--- src/rtl/pipe_ctrl_pkg.sv ---
// rtl/pipe_ctrl_pkg.sv - shared encodings and defaults for the ID/EX hazard controller
package pipe_ctrl_pkg;

  localparam logic [1:0] WB_ALU = 2'b00;
  localparam logic [1:0] WB_MEM = 2'b01;
  localparam logic [1:0] WB_PC  = 2'b10;
  localparam logic [1:0] WB_FPU = 2'b11;

  localparam int FP_LAT_DEFAULT = 4;
  localparam int FP_CNT_W       = 4;

  typedef logic [FP_CNT_W-1:0] fp_cnt_t;

  typedef enum logic {
    RUN  = 1'b0,
    BUSY = 1'b1
  } fsm_e;

endpackage

--- src/rtl/hazard_detect.sv ---
// rtl/hazard_detect.sv - load-use RAW hazard detection between EX and ID
module hazard_detect
  import pipe_ctrl_pkg::*;
(
  input  logic       ex_rwrite_i,
  input  logic       ex_float_i,
  input  logic [1:0] ex_wbsrc_i,
  input  logic [4:0] ex_dst_i,
  input  logic [4:0] id_rs_i,
  input  logic [4:0] id_rt_i,
  input  logic       id_use_rs_i,
  input  logic       id_use_rt_i,
  input  logic       id_float_src_i,
  output logic       load_use_o
);

  logic same_file;
  logic dst_real;
  logic src_match;

  assign same_file = (ex_float_i == id_float_src_i);
  // Integer $zero is hardwired, but FP f0 is a real register and must hazard.
  assign dst_real  = ex_float_i | (ex_dst_i != 5'd0);
  assign src_match = (id_use_rs_i & (id_rs_i == ex_dst_i)) |
                     (id_use_rt_i & (id_rt_i == ex_dst_i));

  assign load_use_o = ex_rwrite_i & (ex_wbsrc_i == WB_MEM) & same_file & dst_real & src_match;

endmodule

--- src/rtl/pipe_hazard_ctrl.sv ---
// rtl/pipe_hazard_ctrl.sv - ID/EX interlock: load-use bubbles, multi-cycle FP holds, branch flush
module pipe_hazard_ctrl
  import pipe_ctrl_pkg::*;
#(
  parameter int FP_LAT = FP_LAT_DEFAULT,
  parameter int CNT_W  = 32
) (
  input  logic             clk,
  input  logic             rst,
  input  logic [4:0]       id_rs,
  input  logic [4:0]       id_rt,
  input  logic             id_use_rs,
  input  logic             id_use_rt,
  input  logic             id_float_src,
  input  logic             ex_rwrite,
  input  logic             ex_float,
  input  logic [1:0]       ex_wbsrc,
  input  logic [4:0]       ex_dst,
  input  logic             ex_multi,
  input  logic             ex_branch_taken,
  output logic             pc_hold,
  output logic             ifid_hold,
  output logic             ifid_flush,
  output logic             idex_hold,
  output logic             idex_bubble,
  output logic             fp_busy,
  output logic             fp_done,
  output logic [CNT_W-1:0] stall_count
);

  // The entry cycle is already a hold, so BUSY counts the remaining FP_LAT-2 holds.
  localparam fp_cnt_t CNT_INIT = fp_cnt_t'(FP_LAT - 2);

  fsm_e             state_q, state_d;
  fp_cnt_t          cnt_q, cnt_d;
  logic [CNT_W-1:0] stall_q;
  logic             load_use;

  hazard_detect u_hazard_detect (
    .ex_rwrite_i    (ex_rwrite),
    .ex_float_i     (ex_float),
    .ex_wbsrc_i     (ex_wbsrc),
    .ex_dst_i       (ex_dst),
    .id_rs_i        (id_rs),
    .id_rt_i        (id_rt),
    .id_use_rs_i    (id_use_rs),
    .id_use_rt_i    (id_use_rt),
    .id_float_src_i (id_float_src),
    .load_use_o     (load_use)
  );

  always_ff @(posedge clk) begin
    if (rst) begin
      state_q <= RUN;
      cnt_q   <= '0;
    end else begin
      state_q <= state_d;
      cnt_q   <= cnt_d;
    end
  end

  always_comb begin
    state_d = state_q;
    cnt_d   = cnt_q;
    case (state_q)
      RUN: begin
        if (!ex_branch_taken && ex_multi) begin
          state_d = BUSY;
          cnt_d   = CNT_INIT;
        end
      end
      BUSY: begin
        if (cnt_q != '0) begin
          cnt_d = cnt_q - fp_cnt_t'(1);
        end else begin
          state_d = RUN;
        end
      end
      default: state_d = RUN;
    endcase
  end

  always_comb begin
    pc_hold     = 1'b0;
    ifid_hold   = 1'b0;
    ifid_flush  = 1'b0;
    idex_hold   = 1'b0;
    idex_bubble = 1'b0;
    fp_busy     = 1'b0;
    fp_done     = 1'b0;
    if (!rst) begin
      case (state_q)
        RUN: begin
          if (ex_branch_taken) begin
            ifid_flush  = 1'b1;
            idex_bubble = 1'b1;
          end else if (ex_multi) begin
            pc_hold   = 1'b1;
            ifid_hold = 1'b1;
            idex_hold = 1'b1;
          end else if (load_use) begin
            pc_hold     = 1'b1;
            ifid_hold   = 1'b1;
            idex_bubble = 1'b1;
          end
        end
        BUSY: begin
          fp_busy = 1'b1;
          if (cnt_q != '0) begin
            pc_hold   = 1'b1;
            ifid_hold = 1'b1;
            idex_hold = 1'b1;
          end else begin
            fp_done = 1'b1;
          end
        end
        default: ;
      endcase
    end
  end

  always_ff @(posedge clk) begin
    if (rst) begin
      stall_q <= '0;
    end else if (pc_hold && (stall_q != {CNT_W{1'b1}})) begin
      stall_q <= stall_q + CNT_W'(1);
    end
  end

  assign stall_count = stall_q;

endmodule
--- config.mk ---
export PLATFORM = ihp-sg13g2
export DESIGN_NAME = pipe_hazard_ctrl
export DESIGN_NICKNAME = d
export VERILOG_FILES = /design/src/rtl/pipe_ctrl_pkg.sv /design/src/rtl/hazard_detect.sv /design/src/rtl/pipe_hazard_ctrl.sv
export SDC_FILE = /design/constraint.sdc
export NUM_CORES = 1
export LEC_CHECK = 0
export BUFFER_PORTS_ARGS = -buffer_cell sg13g2_buf_2
export CAP_MARGIN = 20
export CORE_MARGIN = 20
export CORE_UTILIZATION = 50
export CTS_CLUSTER_DIAMETER = 40
export DETAILED_ROUTE_END_ITERATION = 10
export GPL_TIMING_DRIVEN = 0
export MAX_ROUTING_LAYER = Metal4
export PLACE_DENSITY = 0.82
export SKIP_CTS_REPAIR_TIMING = 1
export SLEW_MARGIN = 30
export SYNTH_ARGS = -nofsm -noshare
export SYNTH_HDL_FRONTEND = slang
export SYNTH_SLANG_ARGS = --single-unit
--- constraint.sdc ---
create_clock -name clk -period 1.3 [get_ports clk]
set_input_delay 0.13 -clock clk [delete_from_list [all_inputs] [get_ports clk]]
set_output_delay 0.13 -clock clk [all_outputs]
set_load 0.01 [all_outputs]
=== Yosys cells after proc, flatten, opt, wreduce, memory -nomap -nowiden ===
Index checks and enable logic that the tools add are counted.

* Bits in registers: 37
* Bits in latches: 0
* Memory bits (writable): 0
* Bits in read-only memories: 0
* Bits of input ports: 26
* Logic and storage cells: 54
* Memories kept: 0

* $add $sub $neg: 2
* Multiply operators: 0
* Div/mod/pow operators: 0
* Magnitude comparators: 0
* Equal/unequal tests: 7
* Shifts and indexed selects: 0
* Muxes and demuxes: 27
* Bitwise operators: 9
* Reduce and logical (&&, ||, !) cells: 6

{| class="wikitable"
|+ Operators with widths
! kind !! number
|-
| adder 32 x 1 -> 32 bit, second input constant || 1
|-
| inequality test 32 bit, second input constant || 1
|-
| 2-to-1 mux 1 bit || 21
|-
| equality test 5 bit || 2
|-
| 2-to-1 mux 4 bit || 2
|-
| one-hot mux 4 bit (2 select lines) || 1
|-
| bitwise AND 1 bit || 6
|-
| one-hot mux 1 bit (2 select lines) || 3
|-
| nonzero test 5 bit || 1
|-
| nonzero test 4 bit || 1
|-
| subtractor 4 x 1 -> 4 bit, second input constant || 1
|-
| equality test 2 x 1 -> 1 bit, second input constant || 1
|-
| logical AND 1 bit || 2
|-
| inequality test 2 x 1 -> 1 bit, second input constant || 1
|-
| inequality test 2 bit, second input constant || 1
|-
| OR 1 bit || 2
|-
| AND reduction 2 bit || 1
|-
| equality test 1 bit || 1
|-
| logical NOT 1 bit || 1
|-
| NOT 1 bit || 1
|}

=== Depth between registers and ports, before layout ===
Gate-level depths: netlist of run 1.

* Depth after elaboration: 11
* Depth in mapped cells: 8
* Gate-level depth less buffers: 6

=== By module ===
From an unflattened synthesis of run 1, not the netlist that was laid out.

* Cells, all modules: 279
* Area total of the unflattened synthesis: 4323.6 um^2

{| class="wikitable"
|+ By module, submodules not included
! module !! times used !! cells an instance !! area an instance (um^2) !! seq. area each (um^2)
|-
| pipe_hazard_ctrl || 1 || 259 || 4051.4 || 1812.6
|-
| hazard_detect || 1 || 20 || 272.2 || 0.0
|}

=== Worst setup path after synthesis of run 1 ===
No wires, ideal clock.

* Path kind: reg-to-reg
* Start point: reg stall_q[10], in the netlist stall_count[10]
* End point: reg stall_q[10], in the netlist stall_count[10]
* Setup time: 0.126 ns
* Arrival time: 1.292 ns
* Data required time: 1.174 ns
* Setup slack: -0.118 ns
* Stages on the path, launching flop included: 9
* Path buffers: 2
* Period minus slack after synthesis: 1.418 ns
* Path through: dfrbpq_1 and4_1 nand4_1 buf_4 nor4_2 buf_8 nor3_2 a21o_1 a21oi_2

* Cells in the longest elaborated chain, start to end: 2

{| class="wikitable"
|+ Ends and longest elaborated chain
! element !! line !! source
|-
| start: declaration || pipe_hazard_ctrl.sv:36 || <nowiki>logic [CNT_W-1:0] stall_q;</nowiki>
|-
| start signal: assignment || pipe_hazard_ctrl.sv:126 || <nowiki>stall_q <= stall_q + CNT_W'(1);</nowiki>
|-
| parallel branches: the longest is 2 deep, another holds adder 32 x 1 -> 32 bit || n/a ||
|}

Parallel ways; which one is timed is not known.
A chain may end at the register's enable or synchronous reset.

=== Worst setup path after layout of run 1 ===
* Start point: reg cnt_q[0]
* End point: reg stall_q[21], in the netlist stall_count[21]

* Cells in the longest elaborated chain, start to end: 5

{| class="wikitable"
|+ Ends and longest elaborated chain
! element !! line !! source
|-
| start: declaration || pipe_hazard_ctrl.sv:35 || <nowiki>fp_cnt_t cnt_q, cnt_d;</nowiki>
|-
| start signal: assignment || pipe_hazard_ctrl.sv:58 || <nowiki>cnt_q <= cnt_d;</nowiki>
|-
| nonzero test 4 bit || pipe_hazard_ctrl.sv:109 || <nowiki>if (cnt_q != '0) begin</nowiki>
|-
| 2-to-1 mux 1 bit || pipe_hazard_ctrl.sv:109 ||
|-
| one-hot mux 1 bit (2 select lines) || pipe_hazard_ctrl.sv:92 || <nowiki>case (state_q)</nowiki>
|-
| 2-to-1 mux 1 bit || pipe_hazard_ctrl.sv:91 || <nowiki>if (!rst) begin</nowiki>
|-
| logical AND 1 bit || pipe_hazard_ctrl.sv:125 || <nowiki>end else if (pc_hold && (stall_q != {CNT_W{1'b1}})) begin</nowiki>
|}

No other way between the ends.

==> results.ini, run 1 <==
[worst_setup_path]
worstSetupPathType=register to register
critPathArrivalTime_ns=1.77
max_stage_delay_ns=0.19
startpoint_type=register
slowest_stage=dfrbpq_1
cp_common_cell=buf_8
worst_setup_path_end_kind=register
required_ns=1.39
cp_max_fo=8
crit_chain=nand2b_2, or4_1, nand3_1, o21ai_1, buf_2, buf_8, buf_1, buf_2, buf_8, buf_8, nand3_1, a21oi_1

[finish]
fin_nets=478
final_area_mm2=0.006298
diodes=0
drive_gt1_share_pct=30.63
nFillCells=338
syn_to_final_growth_pct=44.20
final_cells=457

[logic_synthesis]
yosys_warnings=1
synthFlopType=dfrbpq_1
synth_area_leaders=dfrbpq_1 (42%), a21o_1 (6.1%), nand3_1 (5.6%)
synth_most_common_cell=dfrbpq_1
yosys_register_bits=37
syn_area_per_cell_um2=15.01
yosysTopAreaCell=dfrbpq_1
ys_types=34
yosysSeqAreaShare_pct=41.51
yosys.area.top_type_share_pct=41.51
synth_common_cells=dfrbpq_1 (37), inv_1 (31), nand3_1 (27)
syn_area_mm2=0.004367
synth_cells=291

[clock_tree]
clk_pin_slew_worst_paths_ns=0.04
numCtsBuffers=9
cts_root_buffer=buf_4
clk_latency_ns=0.23
clock_sinks=37
tritoncts=done
htree_levels=3
clockBufferDepth=2

[floorplan]
coreArea_mm2=0.008448
taps=0
floorplan.initialDensity_pct=51.70
die_area_mm2=0.01781
rows=24
io_pins=65
die_h_um=133.5
die_w_um=133.5

[timing]
grt_setup_unrepaired=yes
tightest_slew_ns=0.3248
setup_violations=34
fin_ws_ns=-0.3806
relSlewSlack_pct=87.05
period_share_pct=129.3
min_period_ns=1.681
drv_slew=0
finalHoldViolations=0
fin_setup_tns_ns=-8.628
fmax_mhz=595.0
drv_fanout=0
fin_skew_ns=0.009595

[detailed_routing]
viasPerCell=6.166
first_pass_iters=4
drt_wl_total_um=12380
wl_metal2_um=6183
drtAntennaViolNets=0
route.top_layer_used=Metal4
wl_metal4_um=1161
drc_errors=0
wire_per_inst_um=27.09
wl_metal3_um=5034
vias=2818
dr.first_iter.drc_count=268

[global_routing]
antenna_found_initial=0
grt_first_pass_wirelength_um=15010
grt_pass1_vias=2398
grt_usage_pct=10.69
grt_max_degree=9
overflow=0

[placement]
io_buffers=63
post_dp_cell_area_mm2=0.005325
gp_congestion=0.7618
dp.cells=405
hpwlAfterDp_um=7677

[outcome]
outcome=complete, but fails checks
violations=negative setup slack

[power]
leakagePower_nw=188.0
peakVddDrop_v=0.002071
total_power_mw=2.422
power_density_mw_per_mm2=384.6

[min_path]
hp-class=input pin to register

[run]
drv_cap=0

cell type report:
class | count | area [um2] | area share (%)
tie | 37 | 268.5 | 4.264
inverter | 31 | 168.7 | 2.679
buffer | 15 | 272.2 | 4.322
sequential | 37 | 1831 | 29.07
multi-input combinational | 205 | 2288 | 36.33
timing repair buffer | 116 | 1294 | 20.54
clock inverter | 3 | 16.33 | 0.2593
clock buffer | 13 | 159.7 | 2.535
report_power, final:
part / switching (mW) / internal [mW] / total (mW)
clock network: 0.283 / 0.295 / 0.578
registers: 0.00772 / 1.55 / 1.56
logic: 0.135 / 0.149 / 0.284
logic make-up after synthesis:
group                  synth area share (%)
AO/OA/AOI/OAI                         14.50
XOR/XNOR                              3.324
buffers and inverters                 7.811
flip-flops                            41.51
multiplexers                          2.908
other                                0.1662
AND/OR/NAND/NOR                       29.79
worst max-delay path, delay by kind of cell, from the launching register on:
kind	cells	cell delay, ns
compound gates	2	0.30
buf+inv	6	0.61
flops	1	0.19
simple gates	4	0.45
per-layer routing:
layer	GRT usage, %	up-vias
Metal1	-	1333
Metal3	11.98	184
Metal5	-	-
Metal2	19.50	1301
Metal4	0.1348	0
registers in the layout, summed over array words and instances, names as in the netlist:
register     flops
stall_count     32
cnt_q            4
state_q          1
placed cells by master, fill, tap and decap left out, drive strengths merged, types with 4 or more instances in the layout:
| cell type | count |
|---|---|
| xor2 | 8 |
| a21o | 21 |
| a21oi | 24 |
| nor2b | 6 |
| o21ai | 6 |
| and2 | 7 |
| nand2b | 7 |
| or2 | 4 |
| dfrbpq | 37 |
| nor3 | 13 |
| mux2 | 7 |
| nor4 | 14 |
| inv | 34 |
| nor2 | 20 |
| tiehi | 37 |
| nand3 | 27 |
| buf | 144 |
| nand4 | 8 |
| nand2 | 13 |
| and4 | 7 |
metrics by stage:
step	util, %	setup WS [ns]	hold slack, ns
floorplan	-	-0.07540	0.2677
global placement	61.75	-0.3225	0.2826
detailed placement	63.04	-0.6167	0.2882
CTS	65.12	-0.7080	0.2018
global route	74.55	-0.4386	0.2078
finish	74.55	-0.3806	0.2118
path summary, 6_finish.rpt:
kind,slack [ns],cells past startpoint,endpoint,start
worst max register to register,-0.38,12,stall_count[21],cnt_q[0]
worst max-delay path,-0.38,12,stall_count[21],cnt_q[0]
worst min-delay path,0.21,5,state_q,ex_multi
worst min register to register,0.30,2,cnt_q[3],cnt_q[3]
Note: power is estimated with default switching activity, not from simulation.
==> inputs of run 2 (changes only) <==
BUFFER_PORTS_ARGS = -buffer_cell sg13g2_buf_1   (was -buffer_cell sg13g2_buf_2)
==> results.ini, run 2 (synthesis gave the netlist of run 1 again) <==
[finish]
fin_nets=472
layout_common_cells=buf_1 (96), tiehi (37), inv_1 (34), nand3_1 (27), dfrbpq_1 (27)
diodes=0
drive_gt1_share_pct=18.00
largest_reg_flops=32
final_core_util_pct=72.21
final_area_mm2=0.006100
final_common_cell=buf_1
syn_to_final_growth_pct=39.68

[global_routing]
grt_usage_pct=10.34
grt_max_degree=9
overflow=0
grt_first_pass_wirelength_um=14800
grt_pass1_vias=2387
antenna_found_initial=0

[timing]
drv_fanout=0
finalHoldViolations=0
setup_violations=34
grt_setup_unrepaired=yes
drv_slew=0
period_share_pct=115.4
fin_ws_ns=-0.1999
fmax_mhz=666.7
hold_ws_ns=0.1871
min_period_ns=1.500
relSlewSlack_pct=89.51
fin_skew_ns=0.007290
fin_setup_tns_ns=-4.681
tightest_slew_ns=0.2631

[detailed_routing]
drc_errors=0
viasPerCell=5.904
drt_wl_total_um=11270
wl_metal3_um=4773
route.top_layer_used=Metal4
wire_per_inst_um=25.04
vias=2657
drtAntennaViolNets=0
first_pass_iters=6
wl_metal2_um=5723
dr.first_iter.drc_count=218
wl_metal4_um=773

[worst_setup_path]
slowest_stage=dfrbpq_2
cp_max_fo=8
required_ns=1.40
startpoint_type=register
crit_buf_inv=5
max_stage_delay_ns=0.19
worst_setup_path_end_kind=register
cp_common_cell=buf_16
r2r_slack_ns=-0.20
critPathArrivalTime_ns=1.60
reg2reg_to=stall_count[7]
path_delay_family=simple AND/OR/NAND/NOR gates
r2r_start=stall_count[12]
crit_chain=and4_1, nand4_1, buf_4, buf_16, nor4_2, buf_8, buf_16, buf_16, nor3_2, a21o_1, a21oi_2
rr_worst_depth=11
worstSetupPathType=register to register

[clock_tree]
clockBufferDepth=2
tritoncts=done
cts_root_buffer=buf_4
numCtsBuffers=9
clk_pin_slew_worst_paths_ns=0.04
clock_sinks=37
htree_levels=3
clk_latency_ns=0.23

[power]
power_density_mw_per_mm2=387.9
leakagePower_nw=186.5
peakVddDrop_v=0.003646

[placement]
hpwlAfterDp_um=7562
io_buffers=63
place_ws_ns=-0.6401
post_dp_cell_area_mm2=0.005211
gp_congestion=0.7545

[floorplan]
coreArea_mm2=0.008448
rows=24
io_pins=65
die_w_um=133.5
die_h_um=133.5
die_area_mm2=0.01781
taps=0
floorplan.initialDensity_pct=51.70

[min_path]
holdPathStages=4
whs_endpoint=stall_count[15]
hp-class=input pin to register
worstHoldStart=rst

[run]
drv_cap=0

[outcome]
violations=negative setup slack
outcome=complete, but fails checks

run 2: power by group:
| part | switching, mW | internal (mW) |
|---|---|---|
| logic | 0.123 | 0.119 |
| registers | 0.00764 | 1.55 |
| clock network | 0.278 | 0.286 |
| total | 0.408 | 1.96 |
run 2: worst max-delay path by stage:
stage                         start  depth (start not counted)         endpoint
detailed placement   stall_count[9]                         11   stall_count[2]
CTS                  stall_count[9]                         11   stall_count[2]
floorplan           stall_count[12]                          8  stall_count[16]
global route               cnt_q[0]                         11  stall_count[30]
finish              stall_count[12]                         11   stall_count[7]
global placement     stall_count[9]                          7   stall_count[5]
run 2: worst min-delay path, delay by kind of cell:
kind / cells / cell delay (ns)
AO/OA/AOI/OAI: 2 / 0.10
buffers and inverters: 1 / 0.07
AND/OR/NAND/NOR: 1 / 0.08
run 2: through the flow:
stage | std cells | total power [mW]
2_1_floorplan | 327 | 1.675
3_3_place_gp | 390 | 1.731
3_5_place_dp | 405 | 1.747
4_1_cts | 420 | 2.307
5_1_grt | 450 | 2.443
6_report | 450 | 2.366
run 2: metal layers:
layer | up-vias | GRT usage [%]
Metal5 | - | -
Metal4 | 0 | 0.1348
Metal3 | 131 | 11.66
Metal2 | 1202 | 18.77
Metal1 | 1324 | -
run 2: area by class of cell:
class                   instances  area (um2)
multi-input cells             205        2313
flip-flops and latches         37        1831
repair buffers                108        1047
inverters                      31       168.7
fillers                       384        2348
plain buffers                  17       303.0
clock inverters                 3       16.33
clock buffers                  12       152.4
tie cells                      37       268.5
==> inputs of run 3 (changes only) <==
==> constraint.sdc (replaced) <==
create_clock -name clk -period 1.3 [get_ports clk]
set_input_delay 0.13 -clock clk [delete_from_list [all_inputs] [get_ports clk]]
set_output_delay 0.13 -clock clk [all_outputs]
set_load 0.1 [all_outputs]
==> results.ini, run 3 (synthesis gave the netlist of run 1 again) <==
[timing]
drv_fanout=0
setup_violations=34
hold_ws_ns=0.2208
relSlewSlack_pct=82.33
finalHoldViolations=0
drv_slew=0
grt_setup_unrepaired=yes
period_share_pct=125.4
fin_ws_ns=-0.3297
fmax_mhz=613.6
min_period_ns=1.630
tightest_slew_ns=0.4430
fin_skew_ns=0.004528

[outcome]
violations=negative setup slack
outcome=complete, but fails checks

[floorplan]
coreArea_mm2=0.008448
die_h_um=133.5
taps=0
die_w_um=133.5
die_area_mm2=0.01781
io_pins=65
floorplan.initialDensity_pct=51.70
rows=24

[placement]
post_dp_cell_area_mm2=0.005278
io_buffers=63
hpwlAfterDp_um=7540
gp_congestion=0.7164

[clock_tree]
numCtsBuffers=9
clk_pin_slew_worst_paths_ns=0.04
tritoncts=done
htree_levels=3
cts_root_buffer=buf_4
clk_latency_ns=0.22
clock_sinks=37
clockBufferDepth=2

[worst_setup_path]
required_ns=1.41
cp_max_fo=6
max_stage_delay_ns=0.20
worst_setup_path_end_kind=register
critPathArrivalTime_ns=1.74
crit_chain=and4_1, nand4_1, buf_4, buf_8, nor4_2, buf_4, buf_1, buf_1, nor2_2, nand4_1, mux2_1
slowest_stage=dfrbpq_2
worstSetupPathType=register to register
startpoint_type=register

[finish]
final_common_cell=buf_1
regArea_mm2=0.001862
syn_to_final_growth_pct=42.63
multiInputGateArea_mm2=0.002319
final_area_mm2=0.006229
layout_common_cells=buf_1 (91), tiehi (37), inv_1 (34), nand3_1 (27), dfrbpq_2 (27)
fin_nets=474
drive_gt1_share_pct=23.11
diodes=0
largest_reg_flops=32
nFillCells=363

[detailed_routing]
viasPerCell=5.900
vias=2655
wl_metal4_um=871
drc_errors=0
first_pass_iters=4
wl_metal3_um=4667
dr.first_iter.drc_count=193
drtAntennaViolNets=0
wire_per_inst_um=24.82
wl_metal2_um=5631
drt_wl_total_um=11170

[min_path]
hp-class=input pin to register

[run]
drv_cap=0

[power]
leakagePower_nw=186.4
peakVddDrop_v=0.004386
power_density_mw_per_mm2=389.9

[global_routing]
antenna_found_initial=0
grt_pass1_vias=2357
grt_max_degree=9
grt_usage_pct=10.35
overflow=0
grt_first_pass_wirelength_um=14540

==> run 3: cell count changes in the layout (fill, tap and decap cells not counted), moves of 5 or more <==
cell	delta
dfrbpq_1	-17
dfrbpq_2	+17
buf_2	-6
buf_4	+6
buf_8	+6
buf_1	-5
==> run 3: metrics by stage <==
step                worst slack, ns  util [%]  power [mW]  cells  TNS (ns)
floorplan                   -0.2995         -       1.739    327    -6.441
global placement            -0.4847     61.10       1.793    390    -9.910
detailed placement          -0.9167     62.48       1.810    406    -19.54
CTS                          -1.052     64.30       2.348    419    -17.31
global route                -0.3926     73.73       2.502    450    -11.02
finish                      -0.3297     73.73       2.429    450    -8.394
==> run 3: worst max-delay path: cells and delay by family (launching register included) <==
family	cells	cell delay [ns]
DFF	1	0.20
muxes	1	0.16
buffers and inverters	5	0.55
and+or+nand+nor	5	0.61
==> run 3: layer usage <==
metal,global-route usage (%),up-vias,part of all wire [%]
Metal1,-,1329,-
Metal2,19.44,1195,50
Metal3,11.28,131,42
Metal4,0,0,7.8
Metal5,-,-,0
==> run 3: path summary, 6_finish.rpt <==
check | cells after the start | slack, ns | start | end
worst max-delay path | 11 | -0.33 | stall_count[9] | stall_count[5]
worst min-delay path | 4 | 0.22 | rst | stall_count[15]
worst max register to register | 11 | -0.33 | stall_count[9] | stall_count[5]
worst min register to register | 1 | 0.30 | stall_count[6] | stall_count[6]
==> run 3: layout make-up <==
| cell class | count | area share [%] |
|---|---|---|
| timing repair buffer | 110 | 18.93 |
| sequential | 37 | 29.89 |
| multi-input combinational | 205 | 37.23 |
| clock buffer | 10 | 2.214 |
| buffer | 17 | 4.457 |
| tie | 37 | 4.311 |
| clock inverter | 3 | 0.2622 |
| inverter | 31 | 2.709 |
==> run 3: power breakdown <==
group,internal [mW],switching (mW)
clock,0.269,0.268
combinational,0.143,0.185
sequential,1.56,0.00711
total,1.97,0.460
